`src/rtl/puf_majority_sampler_pkg.sv`:
```
// Shared types and helpers for the PUF majority sampler.
package puf_sampler_pkg;

  // Readout sequencer states
  typedef enum logic [2:0] {
    StIdle,
    StSetup,
    StHigh,
    StCapture,
    StVote,
    StDone
  } state_e;

  // Bits needed to hold a count of 0..n
  function automatic int unsigned cnt_w(input int unsigned n);
    return $clog2(n + 1);
  endfunction

endpackage

```
`src/rtl/puf_majority_sampler_if.sv`:
```
// Clocked PUF read bus: the sampler is the master, the PUF macro the slave.
interface puf_majority_sampler_if #(
  parameter int unsigned AddrW = 3
);
  logic             puf_clk;
  logic             puf_enable;
  logic [AddrW-1:0] puf_addr;
  logic [7:0]       puf_data;

  modport master (
    output puf_clk,
    output puf_enable,
    output puf_addr,
    input  puf_data
  );

  modport slave (
    input  puf_clk,
    input  puf_enable,
    input  puf_addr,
    output puf_data
  );
endinterface

```
`src/rtl/puf_majority_sampler_bit_voter.sv`:
```
// One response bit: counts ones across passes and votes on the result.
// Optional build macro: STABILITY_MASK_EN adds the disagreement flag.
module puf_bit_voter
  import puf_sampler_pkg::*;
#(
  parameter int unsigned NUM_READS = 3
) (
  input  logic clk,
  input  logic reset_n,
  input  logic clr,
  input  logic inc,
  input  logic data,
  output logic vote
`ifdef STABILITY_MASK_EN
  ,
  output logic unstable
`endif
);

  localparam int unsigned CntW = cnt_w(NUM_READS);

  logic [CntW-1:0] ones_q;

  // Ones-counter: cleared on accepted start, bumped when this bit's byte is captured as 1
  always_ff @(posedge clk) begin
    if (!reset_n) begin
      ones_q <= '0;
    end else if (clr) begin
      ones_q <= '0;
    end else if (inc && data) begin
      ones_q <= ones_q + CntW'(1);
    end
  end

  assign vote = (ones_q > CntW'(NUM_READS / 2));

`ifdef STABILITY_MASK_EN
  assign unstable = (ones_q != '0) && (ones_q != CntW'(NUM_READS));
`endif

endmodule

```
`src/rtl/puf_majority_sampler.sv`:
```
// PUF readout engine: reads the array NUM_READS times and majority-votes each bit.
// Optional build macro: STABILITY_MASK_EN adds unstable_mask / unstable_count.
module puf_majority_sampler
  import puf_sampler_pkg::*;
#(
  parameter int unsigned PUF_BYTES = 8,
  parameter int unsigned NUM_READS = 3,
  parameter int unsigned CLK_DIV   = 2
) (
  input  logic                         clk,
  input  logic                         reset_n,
  input  logic                         start,
  output logic                         busy,
  output logic                         done,
  output logic [PUF_BYTES*8-1:0]       resp,
  output logic                         resp_valid,
`ifdef STABILITY_MASK_EN
  output logic [PUF_BYTES*8-1:0]       unstable_mask,
  output logic [cnt_w(PUF_BYTES*8)-1:0] unstable_count,
`endif
  puf_majority_sampler_if.master       puf
);

  localparam int unsigned RespW = PUF_BYTES * 8;
  localparam int unsigned AddrW = (PUF_BYTES > 1) ? $clog2(PUF_BYTES) : 1;
  localparam int unsigned PassW = cnt_w(NUM_READS);
  localparam int unsigned DivW  = cnt_w(CLK_DIV);

  if ((NUM_READS < 1) || ((NUM_READS % 2) == 0)) begin : g_bad_reads
    $error("NUM_READS must be odd and >= 1");
  end
  if (CLK_DIV < 1) begin : g_bad_div
    $error("CLK_DIV must be >= 1");
  end

  state_e             state_q;
  logic [DivW-1:0]    div_q;
  logic [PassW-1:0]   pass_q;
  logic [AddrW-1:0]   addr_q;
  logic               puf_clk_q;
  logic               puf_en_q;
  logic               accept;
  logic               last_addr;
  logic               last_div;
  logic [RespW-1:0]   vote_vec;

  // Start is ignored while busy and during the done pulse
  assign accept    = (state_q == StIdle) && start && !done;
  assign last_addr = (addr_q == AddrW'(PUF_BYTES - 1));
  assign last_div  = (div_q == DivW'(CLK_DIV - 1));

  assign puf.puf_clk    = puf_clk_q;
  assign puf.puf_enable = puf_en_q;
  assign puf.puf_addr   = addr_q;

`ifdef STABILITY_MASK_EN
  logic [RespW-1:0]              unstable_vec;
  logic [cnt_w(RespW)-1:0]       pop_cnt;

  // Popcount of the per-bit disagreement flags
  always_comb begin
    pop_cnt = '0;
    for (int i = 0; i < RespW; i++) begin
      pop_cnt = pop_cnt + cnt_w(RespW)'(unstable_vec[i]);
    end
  end
`endif

  for (genvar i = 0; i < RespW; i++) begin : g_voter
    puf_bit_voter #(
      .NUM_READS (NUM_READS)
    ) u_voter (
      .clk      (clk),
      .reset_n  (reset_n),
      .clr      (accept),
      .inc      ((state_q == StCapture) && (addr_q == AddrW'(i / 8))),
      .data     (puf.puf_data[i % 8]),
      .vote     (vote_vec[i])
`ifdef STABILITY_MASK_EN
      ,
      .unstable (unstable_vec[i])
`endif
    );
  end

  // Readout sequencer with registered outputs; done/resp_valid land one edge after DONE
  always_ff @(posedge clk) begin
    if (!reset_n) begin
      state_q    <= StIdle;
      div_q      <= '0;
      pass_q     <= '0;
      addr_q     <= '0;
      puf_clk_q  <= 1'b0;
      puf_en_q   <= 1'b0;
      busy       <= 1'b0;
      done       <= 1'b0;
      resp       <= '0;
      resp_valid <= 1'b0;
`ifdef STABILITY_MASK_EN
      unstable_mask  <= '0;
      unstable_count <= '0;
`endif
    end else begin
      done <= 1'b0;
      unique case (state_q)
        StIdle: begin
          if (accept) begin
            state_q    <= StSetup;
            div_q      <= '0;
            pass_q     <= '0;
            addr_q     <= '0;
            puf_en_q   <= 1'b1;
            busy       <= 1'b1;
            resp_valid <= 1'b0;
`ifdef STABILITY_MASK_EN
            unstable_mask  <= '0;
            unstable_count <= '0;
`endif
          end
        end
        StSetup: begin
          if (last_div) begin
            div_q     <= '0;
            puf_clk_q <= 1'b1;
            state_q   <= StHigh;
          end else begin
            div_q <= div_q + DivW'(1);
          end
        end
        StHigh: begin
          if (last_div) begin
            div_q     <= '0;
            puf_clk_q <= 1'b0;
            state_q   <= StCapture;
          end else begin
            div_q <= div_q + DivW'(1);
          end
        end
        StCapture: begin
          // Voters sample puf_data on this edge
          if (!last_addr) begin
            addr_q  <= addr_q + AddrW'(1);
            state_q <= StSetup;
          end else if (pass_q != PassW'(NUM_READS - 1)) begin
            addr_q  <= '0;
            pass_q  <= pass_q + PassW'(1);
            state_q <= StSetup;
          end else begin
            state_q <= StVote;
          end
        end
        StVote: begin
          resp    <= vote_vec;
`ifdef STABILITY_MASK_EN
          unstable_mask  <= unstable_vec;
          unstable_count <= pop_cnt;
`endif
          state_q <= StDone;
        end
        StDone: begin
          done       <= 1'b1;
          resp_valid <= 1'b1;
          busy       <= 1'b0;
          puf_en_q   <= 1'b0;
          state_q    <= StIdle;
        end
        default: state_q <= StIdle;
      endcase
    end
  end

endmodule

```
`src/flat_wrapper.sv`:
```
// flat-port wrapper written by rule: the top's interface ports become plain ports
module puf_majority_sampler_flat import puf_sampler_pkg::*;
#(
  parameter int unsigned PUF_BYTES = 8,
  parameter int unsigned NUM_READS = 3,
  parameter int unsigned CLK_DIV   = 2
)
  (clk, reset_n, start, busy, done, resp, resp_valid, puf_puf_clk, puf_puf_enable, puf_puf_addr, puf_puf_data);
  puf_majority_sampler_if #(.AddrW(3)) puf_i ();
  input  logic clk;
  input  logic reset_n;
  input  logic start;
  output logic busy;
  output logic done;
  output logic [PUF_BYTES*8-1:0] resp;
  output logic resp_valid;
  output wire logic [$bits(puf_i.puf_clk)-1:0] puf_puf_clk;
  output wire logic [$bits(puf_i.puf_enable)-1:0] puf_puf_enable;
  output wire logic [$bits(puf_i.puf_addr)-1:0] puf_puf_addr;
  input wire logic [$bits(puf_i.puf_data)-1:0] puf_puf_data;
  assign puf_puf_clk = puf_i.puf_clk;
  assign puf_puf_enable = puf_i.puf_enable;
  assign puf_puf_addr = puf_i.puf_addr;
  assign puf_i.puf_data = puf_puf_data;
  puf_majority_sampler #(.PUF_BYTES(PUF_BYTES), .NUM_READS(NUM_READS), .CLK_DIV(CLK_DIV)) u_core (.clk(clk), .reset_n(reset_n), .start(start), .busy(busy), .done(done), .resp(resp), .resp_valid(resp_valid), .puf(puf_i));
endmodule
```
`config.mk`:
```
export PLATFORM = ihp-sg13g2
export DESIGN_NAME = puf_majority_sampler_flat
export DESIGN_NICKNAME = d
export VERILOG_FILES = /design/src/rtl/puf_majority_sampler_pkg.sv /design/src/rtl/puf_majority_sampler_if.sv /design/src/rtl/puf_majority_sampler_bit_voter.sv /design/src/rtl/puf_majority_sampler.sv /design/src/flat_wrapper.sv
export SDC_FILE = /design/constraint.sdc
export NUM_CORES = 1
export LEC_CHECK = 0
export BUFFER_PORTS_ARGS = -buffer_cell sg13g2_buf_2
export CORE_ASPECT_RATIO = 2
export CORE_MARGIN = 20
export CORE_UTILIZATION = 60
export CTS_BUF_LIST = sg13g2_buf_8 sg13g2_buf_16
export DETAILED_ROUTE_END_ITERATION = 12
export PLACE_DENSITY = 0.84
export SETUP_SLACK_MARGIN = 0.4
export SLEW_MARGIN = 20
export SYNTH_ARGS = -nofsm -noshare
export SYNTH_HDL_FRONTEND = slang
export SYNTH_SLANG_ARGS = --single-unit
export TNS_END_PERCENT = 100
```
`constraint.sdc`:
```
create_clock -name clk -period 1.3 [get_ports clk]
set_input_delay 0.26 -clock clk [delete_from_list [all_inputs] [get_ports clk]]
set_output_delay 0.26 -clock clk [all_outputs]
set_load 0.05 [all_outputs]
```
Word-level counts from Yosys, hierarchy flattened --
Cells that the tools add are included.
Word-level totals: register bits 206, output and inout port bits 72
Operators by class: $add $sub $neg 67, $lt $le $gt $ge 64, equal/unequal tests 20, muxes and demuxes 24, bitwise gates (word level) 1, reductions and logical operators 89
Operator list (count):
- $add 2x1->2 const B | 66
- $gt 2x1->1 const B | 64
- $logic_and 1x1->1 | 74
- $mux 3 | 8
- $eq 3x3->1 const B | 6
- $pmux 3 s5 | 1
- $eq 3x2->1 const B | 4
- $reduce_and 3->1 | 3
- $mux 2 | 4
- $ne 2x1->1 const B | 4
- $pmux 2 s2 | 2
- $reduce_bool 2->1 | 4
- $eq 3x1->1 const B | 2
- $logic_not 3->1 | 2
- $pmux 1 s2 | 3
- $pmux 3 s2 | 1
- $mux 1 | 5
- $ne 2x2->1 const B | 2
- $reduce_and 2->1 | 2
- $reduce_and 4->1 | 1
- $reduce_or 2->1 | 2
- $add 3x1->3 const B | 1
- $ne 3x3->1 const B | 1
- $eq 2x1->1 const B | 1
- 2 further kinds | 2

Longest topological paths before layout --
Gate-level depths: netlist of the first run.
depth after elaboration 5, mapped depth 8, depth with buffers taken out 4

Cells and area by module --
From an unflattened synthesis of the first run, not the netlist that was laid out.
Unflattened totals: cells, all modules 1038, area, all modules 17775.6 um2
By module, submodules not included:
- puf_bit_voter | instances 64, cells each 10, area an instance 174.2 um2, sequential area each 98.0 um2
- puf_majority_sampler | instances 1, cells each 398, area an instance 6628.0 um2, sequential area each 3821.1 um2

Least setup slack after synthesis of the first run --
No wires, ideal clock.
path kind flip-flop to flip-flop, from reg u_core.addr_q[0], in the netlist u_core.puf.puf_addr[0], to reg u_core.g_voter[46].u_voter.ones_q[1], setup time 0.124 ns, arrival 1.119 ns, required time 1.176 ns, setup slack 0.057 ns, cell stages (with the launch flop) 9, path buffers 4, period minus slack after synthesis 1.243 ns, cells stage by stage dfrbpq_1 > buf_8 > nand3_1 > buf_4 > nand3b_1 > buf_4 > buf_8 > or3_1 > a21oi_1
On the way: longest elaborated chain between the ends 3
RTL lines:
- start, declared | RTL line puf_majority_sampler.sv:39 | logic [AddrW-1:0] addr_q;
- start signal, assigned | RTL line puf_majority_sampler.sv:142 | addr_q <= addr_q + AddrW'(1);
- $eq 3x3->1 | RTL line puf_majority_sampler.sv:76 | .inc ((state_q == StCapture) && (addr_q == AddrW'(i / 8))),
- $logic_and 1x1->1 | RTL line puf_majority_sampler.sv:76
- $logic_and 1x1->1 | RTL line puf_majority_sampler_bit_voter.sv:30 | end else if (inc && data) begin
- end signal, assigned | RTL line puf_majority_sampler_bit_voter.sv:31 | ones_q <= ones_q + CntW'(1);
- end, declared | RTL line puf_majority_sampler_bit_voter.sv:22 | logic [CntW-1:0] ones_q;
Every way passes these cells. A chain may end at the register's enable or synchronous reset.

Final worst setup path of the first run --
from reg u_core.state_q[0], to reg u_core.g_voter[18].u_voter.ones_q[1]
On the way: longest elaborated chain between the ends 4, elaborated cells between the ends (all ways) 7, classes of those cells eq/ne: 1; reduce/logical: 6
RTL lines:
- start, declared | RTL line puf_majority_sampler.sv:36 | state_e state_q;
- start signal, assigned | RTL line puf_majority_sampler.sv:89 | state_q <= StIdle;
- start signal, assigned | RTL line puf_majority_sampler.sv:108 | state_q <= StSetup;
- start signal, assigned | RTL line puf_majority_sampler.sv:125 | state_q <= StHigh;
- $logic_not 3->1 | RTL line puf_majority_sampler.sv:48 | assign accept = (state_q == StIdle) && start && !done;
- $logic_and 1x1->1 (2 in a row) | RTL line puf_majority_sampler.sv:48
- $reduce_or 2->1 (no source line)
- end signal, assigned | RTL line puf_majority_sampler_bit_voter.sv:31
- end, declared | RTL line puf_majority_sampler_bit_voter.sv:22
Several ways; a longest one is shown, not always the timed one.

==> results by group, run 1 <==
Status
  – Status: finished, violations left
  – Failing checks: negative setup slack

Die
  – Core Region: 29800 um2
  – Die area: 47100 um2
  – TAP cells: 0
  – I/O Pins: 83
  – Initial Utilization: 61.6%
  – Cell Rows: 64
  – Die H: 288 um
  – Chip Width: 164 um

Cells and area
  – FF/Latch Area: 10200 um2
  – Finished Cell Area: 28400 um2
  – Antenna diodes: 0
  – Multi-input logic area: 8440 um2
  – Layout Cells excl Fill: 1461
  – Nets: 1471
  – P&R area growth vs syn: 54.2%
  – Layout cell share with drive strength beyond 1: 40.0%
  – Fillers: 467

Yosys
  – Post-Syn Instances: 969
  – Sequential share of the synthesized area: 54.9%
  – Synth area leader: dfrbpq_1
  – Area contributors post-synth: dfrbpq_1 55%, xnor2_1 8.7%, mux2_1 6.4%, nor2_1 4.6%, and2_1 3.2%
  – Count leader, synth: dfrbpq_1
  – Register bit total from synthesis: 206
  – Synth Cell Area: 18400 um2
  – YS warnings: 1
  – Synth top cells by count: 206 x dfrbpq_1, 117 x nor2_1, 110 x xnor2_1
  – Yosys top cell area share: 54.9%
  – Count of cell types in the netlist: 33
  – Primary FF master, synth: dfrbpq_1
  – Post-Syn Area per Cell: 19.0 um2

Pwr
  – Final Total Pwr: 15300 uW
  – Net Sw Power: 2720 uW
  – Pwr dens: 541 nW/um2
  – P_leak: 0.455 uW
  – Sw Ratio: 17.7%
  – Logic pwr share: 8.1%
  – Internal power: 12600 uW
  – Clock share of power: 35.5%
  – Sequential share of power: 56.4%
  – Worst vdd ir: 17.4 mV

Global routing
  – Vias in the first global route: 8544
  – First-pass GRT wire length: 66.7 mm
  – Largest net degree at the start of global routing: 9
  – GRT Util Overall: 12.7%
  – Initial antenna violation count: 0
  – Grt ovf: 0

Worst setup path
  – Crit path required time: 1.44 ns
  – WS Path Type: register to register
  – CP Capture Type: register
  – Max Fanout on Critical Path: 8
  – Crit path arrival time: 1.60 ns
  – Startpoint types: register

Timing
  – Final hold vios: 0
  – Slew Limit Fails: 0
  – Slew margin rel.: 90.0%
  – Final Critical Period: 1.46 ns
  – Final hold slack: 0.289 ns
  – Setup Skew: 0.0114 ns
  – Max-fanout violation count: 0
  – Max Fclk: 0.686 GHz
  – Worst-Margin Slew: 0.251 ns
  – Post-route setup slack: -0.158 ns
  – Setup-failing EPs final: 19
  – Crit share post-route: 112%
  – RSZ-0062 raised after global routing: true

Clocking
  – Clk buf depth: 3
  – Post-CTS Hold Fix Bufs: 0
  – TritonCTS Buffers: 31
  – Clock transition at path regs: 0.03 ns
  – Clock sink count: 206
  – CTS root buf: buf_8
  – H-tree lvl count: 2
  – CTS tree: built
  – Worst-Skew Late Latency: 0.31 ns

Placed design
  – Placed instance area: 22000 um2
  – Placed insts: 1308
  – Placer congestion estimate: 0.491
  – HPWL after detailed placement: 25.0 mm
  – Pre-CTS setup slack: 0.0896 ns
  – Port bufs: 82

Detailed routing
  – Routed WL: 60.4 mm
  – Iteration-0 DRC Markers: 1134
  – Metal3 Wirelength: 19.8 mm
  – Vias per std cell: 6.88
  – Drc violations: 0
  – Top layer in use: Metal5
  – Avg WL per Cell: 41.4 um
  – Total number of vias: 10100
  – Drt pass-1 iters: 5
  – Final ANT Viol Nets: 0
  – Wire length on Metal2: 31.1 mm
  – Metal4 WL: 9.53 mm

Job
  – Max Cap Viol: 0

Min path
  – Worst hold path type: primary input to register
placed cells by master (no fill, tap or decap), types with 33 or more instances in the layout:
cell type,instances
and2_1,65
buf_1,94
buf_16,81
buf_2,52
buf_8,121
dfrbpq_1,138
dfrbpq_2,68
inv_1,33
mux2_1,65
nand2b_1,33
nor2_2,90
nor3_2,63
nor4_2,47
tiehi,206
xnor2_1,110
power by group through the flow:
stage                     clock [uW]  sequential, uW  combinational [uW]
after CTS                       5220            8630                1000
final                           5440            8640                1240
after global placement             0            8700                 597
after floorplan                    0            8710                 557
after detailed placement           0            8700                 605
after global routing            5610            8640                1270
metal layers:
| metal | vias up | track usage [%] |
|---|---|---|
| Metal1 | 4136 | - |
| Metal2 | 4905 | 36.7 |
| Metal3 | 1000 | 15.0 |
| Metal4 | 14 | 1.78 |
| Metal5 | - | 0 |
flip-flops by register name, indices dropped and copies added, names as in the netlist:
name,cells
u_core.g_voter.u_voter.ones_q,128
u_core.resp,64
u_core.puf.puf_addr,3
u_core.state_q,3
u_core.div_q,2
u_core.pass_q,2
u_core.busy,1
u_core.done,1
u_core.puf.puf_clk,1
u_core.resp_valid,1
worst paths after layout:
kind,from,endpoint,slack (ns),cells after the start
worst max-delay path,u_core.state_q[0],u_core.g_voter[18].u_voter.ones_q[1],-0.16,8
worst max register to register,u_core.state_q[0],u_core.g_voter[18].u_voter.ones_q[1],-0.16,8
worst min-delay path,start,u_core.state_q[0],0.29,5
worst min register to register,u_core.div_q[1],u_core.div_q[1],0.29,1
critical path, stage by stage (launching register included):
cell,delay [ns]
dfrbpq_2,0.22
buf_1,0.11
nand3b_1,0.12
buf_4,0.13
buf_16,0.09
buf_16,0.08
nor4_2,0.18
xnor2_1,0.16
nor2_1,0.19
metrics by stage:
stage / util (%) / setup TNS, ns
finish: 95.0 / -0.750
global route: 95.0 / -2.36
CTS: 88.8 / 0
detailed placement: 73.7 / 0
global placement: 73.7 / 0
floorplan: - / 0
repair_timing:
action / CTS / global route
gates resized for setup: 368 / 193
pin swaps: 112 / 126
setup buffers: 49 / 70
cloned: 0 / 0
endpoints found under the setup margin: 270 / 273
cell type report:
type                       count  share of cell area, %
sequential                   206                   36.0
clock buffer                  33                   4.90
clock inverter                 1                 0.0256
timing repair buffer         338                   23.4
tie                          206                   5.27
multi-input combinational    644                   29.8
inverter                      33                  0.633
kinds of logic (layout without fill, tap and decap cells):
family | Yosys count | count (layout) | share of synthesized area [%]
AND/OR/NAND/NOR | 415 | 415 | 20.4
other | 1 | 206 | 0.0395
flip-flops | 206 | 206 | 54.9
buffers and inverters | 118 | 405 | 6.68
AO/OA/AOI/OAI | 54 | 54 | 2.88
XOR/XNOR | 110 | 110 | 8.68
multiplexers | 65 | 65 | 6.41
No activity file was read; power rests on OpenSTA's default activity.
==> run 2: changes to the inputs <==
--- a/config.mk
+++ b/config.mk
@@ -13,6 +13,7 @@
 export DETAILED_ROUTE_END_ITERATION = 12
 export PLACE_DENSITY = 0.84
 export SETUP_SLACK_MARGIN = 0.4
+export SKIP_CTS_REPAIR_TIMING = 1
 export SLEW_MARGIN = 20
 export SYNTH_ARGS = -nofsm -noshare
 export SYNTH_HDL_FRONTEND = slang
==> run 2 against run 1 <==
  * The flow now finishes without violations
  * Utilization is 8.3 points lower
  * Final cell count is 3.6% lower
  * Count of clock-buffer cells in the layout stayed put
  * Worst hold slack worse by 0.016 ns
  * Setup slack better by 0.24 ns
  * Critical path depth is 2 lower
  * Sequential share of layout area is 3.0 points higher
  * Sequential power hardly changed
  * Clock power is 4.0% lower
  * Final area is 8.7% lower
  * Critical endpoint is now u_core.resp[45]
==> results by group, run 2 (synthesis results as in run 1) <==
Status
  – Status: finished, final reports clean (was finished, violations left)

Global routing
  – Metal2 GRT Util: 26.0% (was 36.7%)
  – Metal3 Usage GRT: 12.2% (was 15.0%)
  – Metal4 Use GR: 0.384% (was 1.78%)
  – First-pass GRT wire length: 50.1 mm (was 66.7 mm)
  – Initial antenna violation count: 0 (unchanged)
  – Largest net degree at the start of global routing: 9 (unchanged)
  – Vias in the first global route: 7393 (was 8544)
  – Grt ovf: 0 (unchanged)
  – GRT busiest layer: Metal2 (unchanged)
  – GRT Util Overall: 9.24% (was 12.7%)

Detailed routing
  – Avg WL per Cell: 29.2 um (was 41.4 um)
  – Drc violations: 0 (unchanged)
  – Total number of vias: 8275 (was 10100)
  – Final ANT Viol Nets: 0 (unchanged)
  – Vias per std cell: 5.88 (was 6.88)
  – Drt pass-1 iters: 4 (was 5)
  – Routed WL: 41.1 mm (was 60.4 mm)
  – Iteration-0 DRC Markers: 668 (was 1134)

Timing
  – Slew Limit Fails: 0 (unchanged)
  – Setup-failing EPs final: 0 (was 19)
  – Max-fanout violation count: 0 (unchanged)
  – Final hold vios: 0 (unchanged)
  – Final Critical Period: 1.21 ns (was 1.46 ns)
  – Setup Skew: 0.0140 ns (was 0.0114 ns)
  – RSZ-0062 raised after global routing: true (unchanged)
  – Final setup TNS: 0 ns (was -0.750 ns)
  – Max Fclk: 0.824 GHz (was 0.686 GHz)
  – Worst-Margin Slew: 0.224 ns (was 0.251 ns)
  – Crit share post-route: 93.4% (was 112%)
  – Slew margin rel.: 91.1% (was 90.0%)
  – Final hold slack: 0.273 ns (was 0.289 ns)

Cells and area
  – Largest Register: u_core.g_voter.u_voter.ones_q (unchanged)
  – Layout cell share with drive strength beyond 1: 31.4% (was 40.0%)
  – Max reg flops: 128 (unchanged)
  – Most frequent cells in the layout: 206 x tiehi, 197 x dfrbpq_1, 110 x xnor2_1, 110 x buf_2, 86 x nor2_1 (was 206 x tiehi, 138 x dfrbpq_1, 121 x buf_8, 110 x xnor2_1, 94 x buf_1)
  – Commonest non-fill, non-tap cell in the layout: tiehi (unchanged)
  – Antenna diodes: 0 (unchanged)
  – Nets: 1418 (was 1471)
  – Top Registers: u_core.g_voter.u_voter.ones_q (128), u_core.resp (64) (unchanged)
  – P&R area growth vs syn: 40.7% (was 54.2%)
  – Layout Cells excl Fill: 1408 (was 1461)

Clocking
  – H-tree lvl count: 2 (unchanged)
  – Clock sink count: 206 (unchanged)
  – CTS root buf: buf_8 (unchanged)
  – Clock transition at path regs: 0.03 ns (about the same)
  – CTS tree: built (unchanged)
  – Worst-Skew Late Latency: 0.30 ns (was 0.31 ns)
  – TritonCTS Buffers: 31 (unchanged)
  – Clk buf depth: 3 (unchanged)

Worst setup path
  – Reg2Reg Launch Point: u_core.state_q[2] (was u_core.state_q[0])
  – R2R Setup Slk: 0.09 ns (was -0.16 ns)
  – Worst path slowest cell: dfrbpq_2 (unchanged)
  – Max Fanout on Critical Path: 8 (unchanged)
  – Reg2Reg Depth: 6 (was 8)
  – Worst-path cell chain: nor2b_2, nor2b_2, buf_8, buf_8, mux2_1, and2_1 (was buf_1, nand3b_1, buf_4, buf_16, buf_16, nor4_2, xnor2_1, nor2_1)
  – CP Capture Type: register (unchanged)
  – Crit path required time: 1.47 ns (was 1.44 ns)
  – FF-to-FF End: u_core.resp[45] (was u_core.g_voter[18].u_voter.ones_q[1])
  – Slowest cell delay on critical path: 0.23 ns (was 0.22 ns)
  – Crit path arrival time: 1.39 ns (was 1.60 ns)
  – WS Path Type: register to register (unchanged)
  – Startpoint types: register (unchanged)

Die
  – Chip Width: 164 um (unchanged)
  – I/O Pins: 83 (unchanged)
  – Die H: 288 um (unchanged)
  – TAP cells: 0 (unchanged)
  – Cell Rows: 64 (unchanged)
  – Die area: 47100 um2 (unchanged)
  – Core Region: 29800 um2 (unchanged)
  – Initial Utilization: 61.6% (unchanged)

Pwr
  – P_leak: 0.496 uW (was 0.455 uW)
  – Final Total Pwr: 14800 uW (was 15300 uW)
  – Pwr dens: 572 nW/um2 (was 541 nW/um2)
  – Worst vdd ir: 14.8 mV (was 17.4 mV)

Placed design
  – Port bufs: 82 (unchanged)
  – Placed insts: 1308 (unchanged)
  – Placer congestion estimate: 0.491 (unchanged)
  – HPWL after detailed placement: 25.0 mm (unchanged)

Min path
  – WHS Path Cells: 3 (was 5)
  – Worst Hold Path EP: u_core.state_q[1] (was u_core.state_q[0])
  – Hold path start: reset_n (was start)
  – Worst hold path type: primary input to register (unchanged)

Job
  – Max Cap Viol: 0 (unchanged)
run 2: area by class of cell:
cell class	count	area [um2]
repair buffers	285	4470
flip-flops and latches	206	10100
clock inverters	1	7.26
inverters	33	180
clock buffers	33	1390
tie cells	206	1500
multi-input cells	644	8230
fillers	815	3960
run 2: worst max-delay path by stage:
stage                                       from                                    to  slack [ns]  cells past startpoint
after floorplan           u_core.puf.puf_addr[0]  u_core.g_voter[46].u_voter.ones_q[1]        0.16                      8
after global placement         u_core.state_q[0]  u_core.g_voter[21].u_voter.ones_q[1]        0.09                      6
after detailed placement       u_core.state_q[0]  u_core.g_voter[25].u_voter.ones_q[1]        0.09                      6
after CTS                      u_core.state_q[1]  u_core.g_voter[41].u_voter.ones_q[0]        0.06                      6
after global routing           u_core.state_q[1]  u_core.g_voter[39].u_voter.ones_q[0]        0.03                      6
final                          u_core.state_q[2]                       u_core.resp[45]        0.09                      6
run 2: per-stage QoR:
stage / util, % / worst slack (ns) / area (um2)
after floorplan: - / 0.164 / 21600
after global placement: 73.7 / 0.0912 / 22000
after detailed placement: 73.7 / 0.0896 / 22000
after CTS: 78.4 / 0.0626 / 23400
after global routing: 86.7 / 0.0341 / 25900
final: 86.7 / 0.0863 / 25900
run 2: critical path: cells and delay by family, from the launching register on:
kind	cells	cell delay [ns]
mux	1	0.16
buf+inv	2	0.25
simple gates	3	0.45
flops	1	0.23
run 2: routing by layer:
layer	vias up	wire, um
Metal1	4036	-
Metal2	3833	23100
Metal3	403	14600
Metal4	3	3380
Metal5	-	24
run 2: power breakdown:
part / switching (uW) / internal [uW]
registers: 17.7 / 8620
logic: 517 / 434
clock network: 1830 / 3400
total: 2360 / 12400
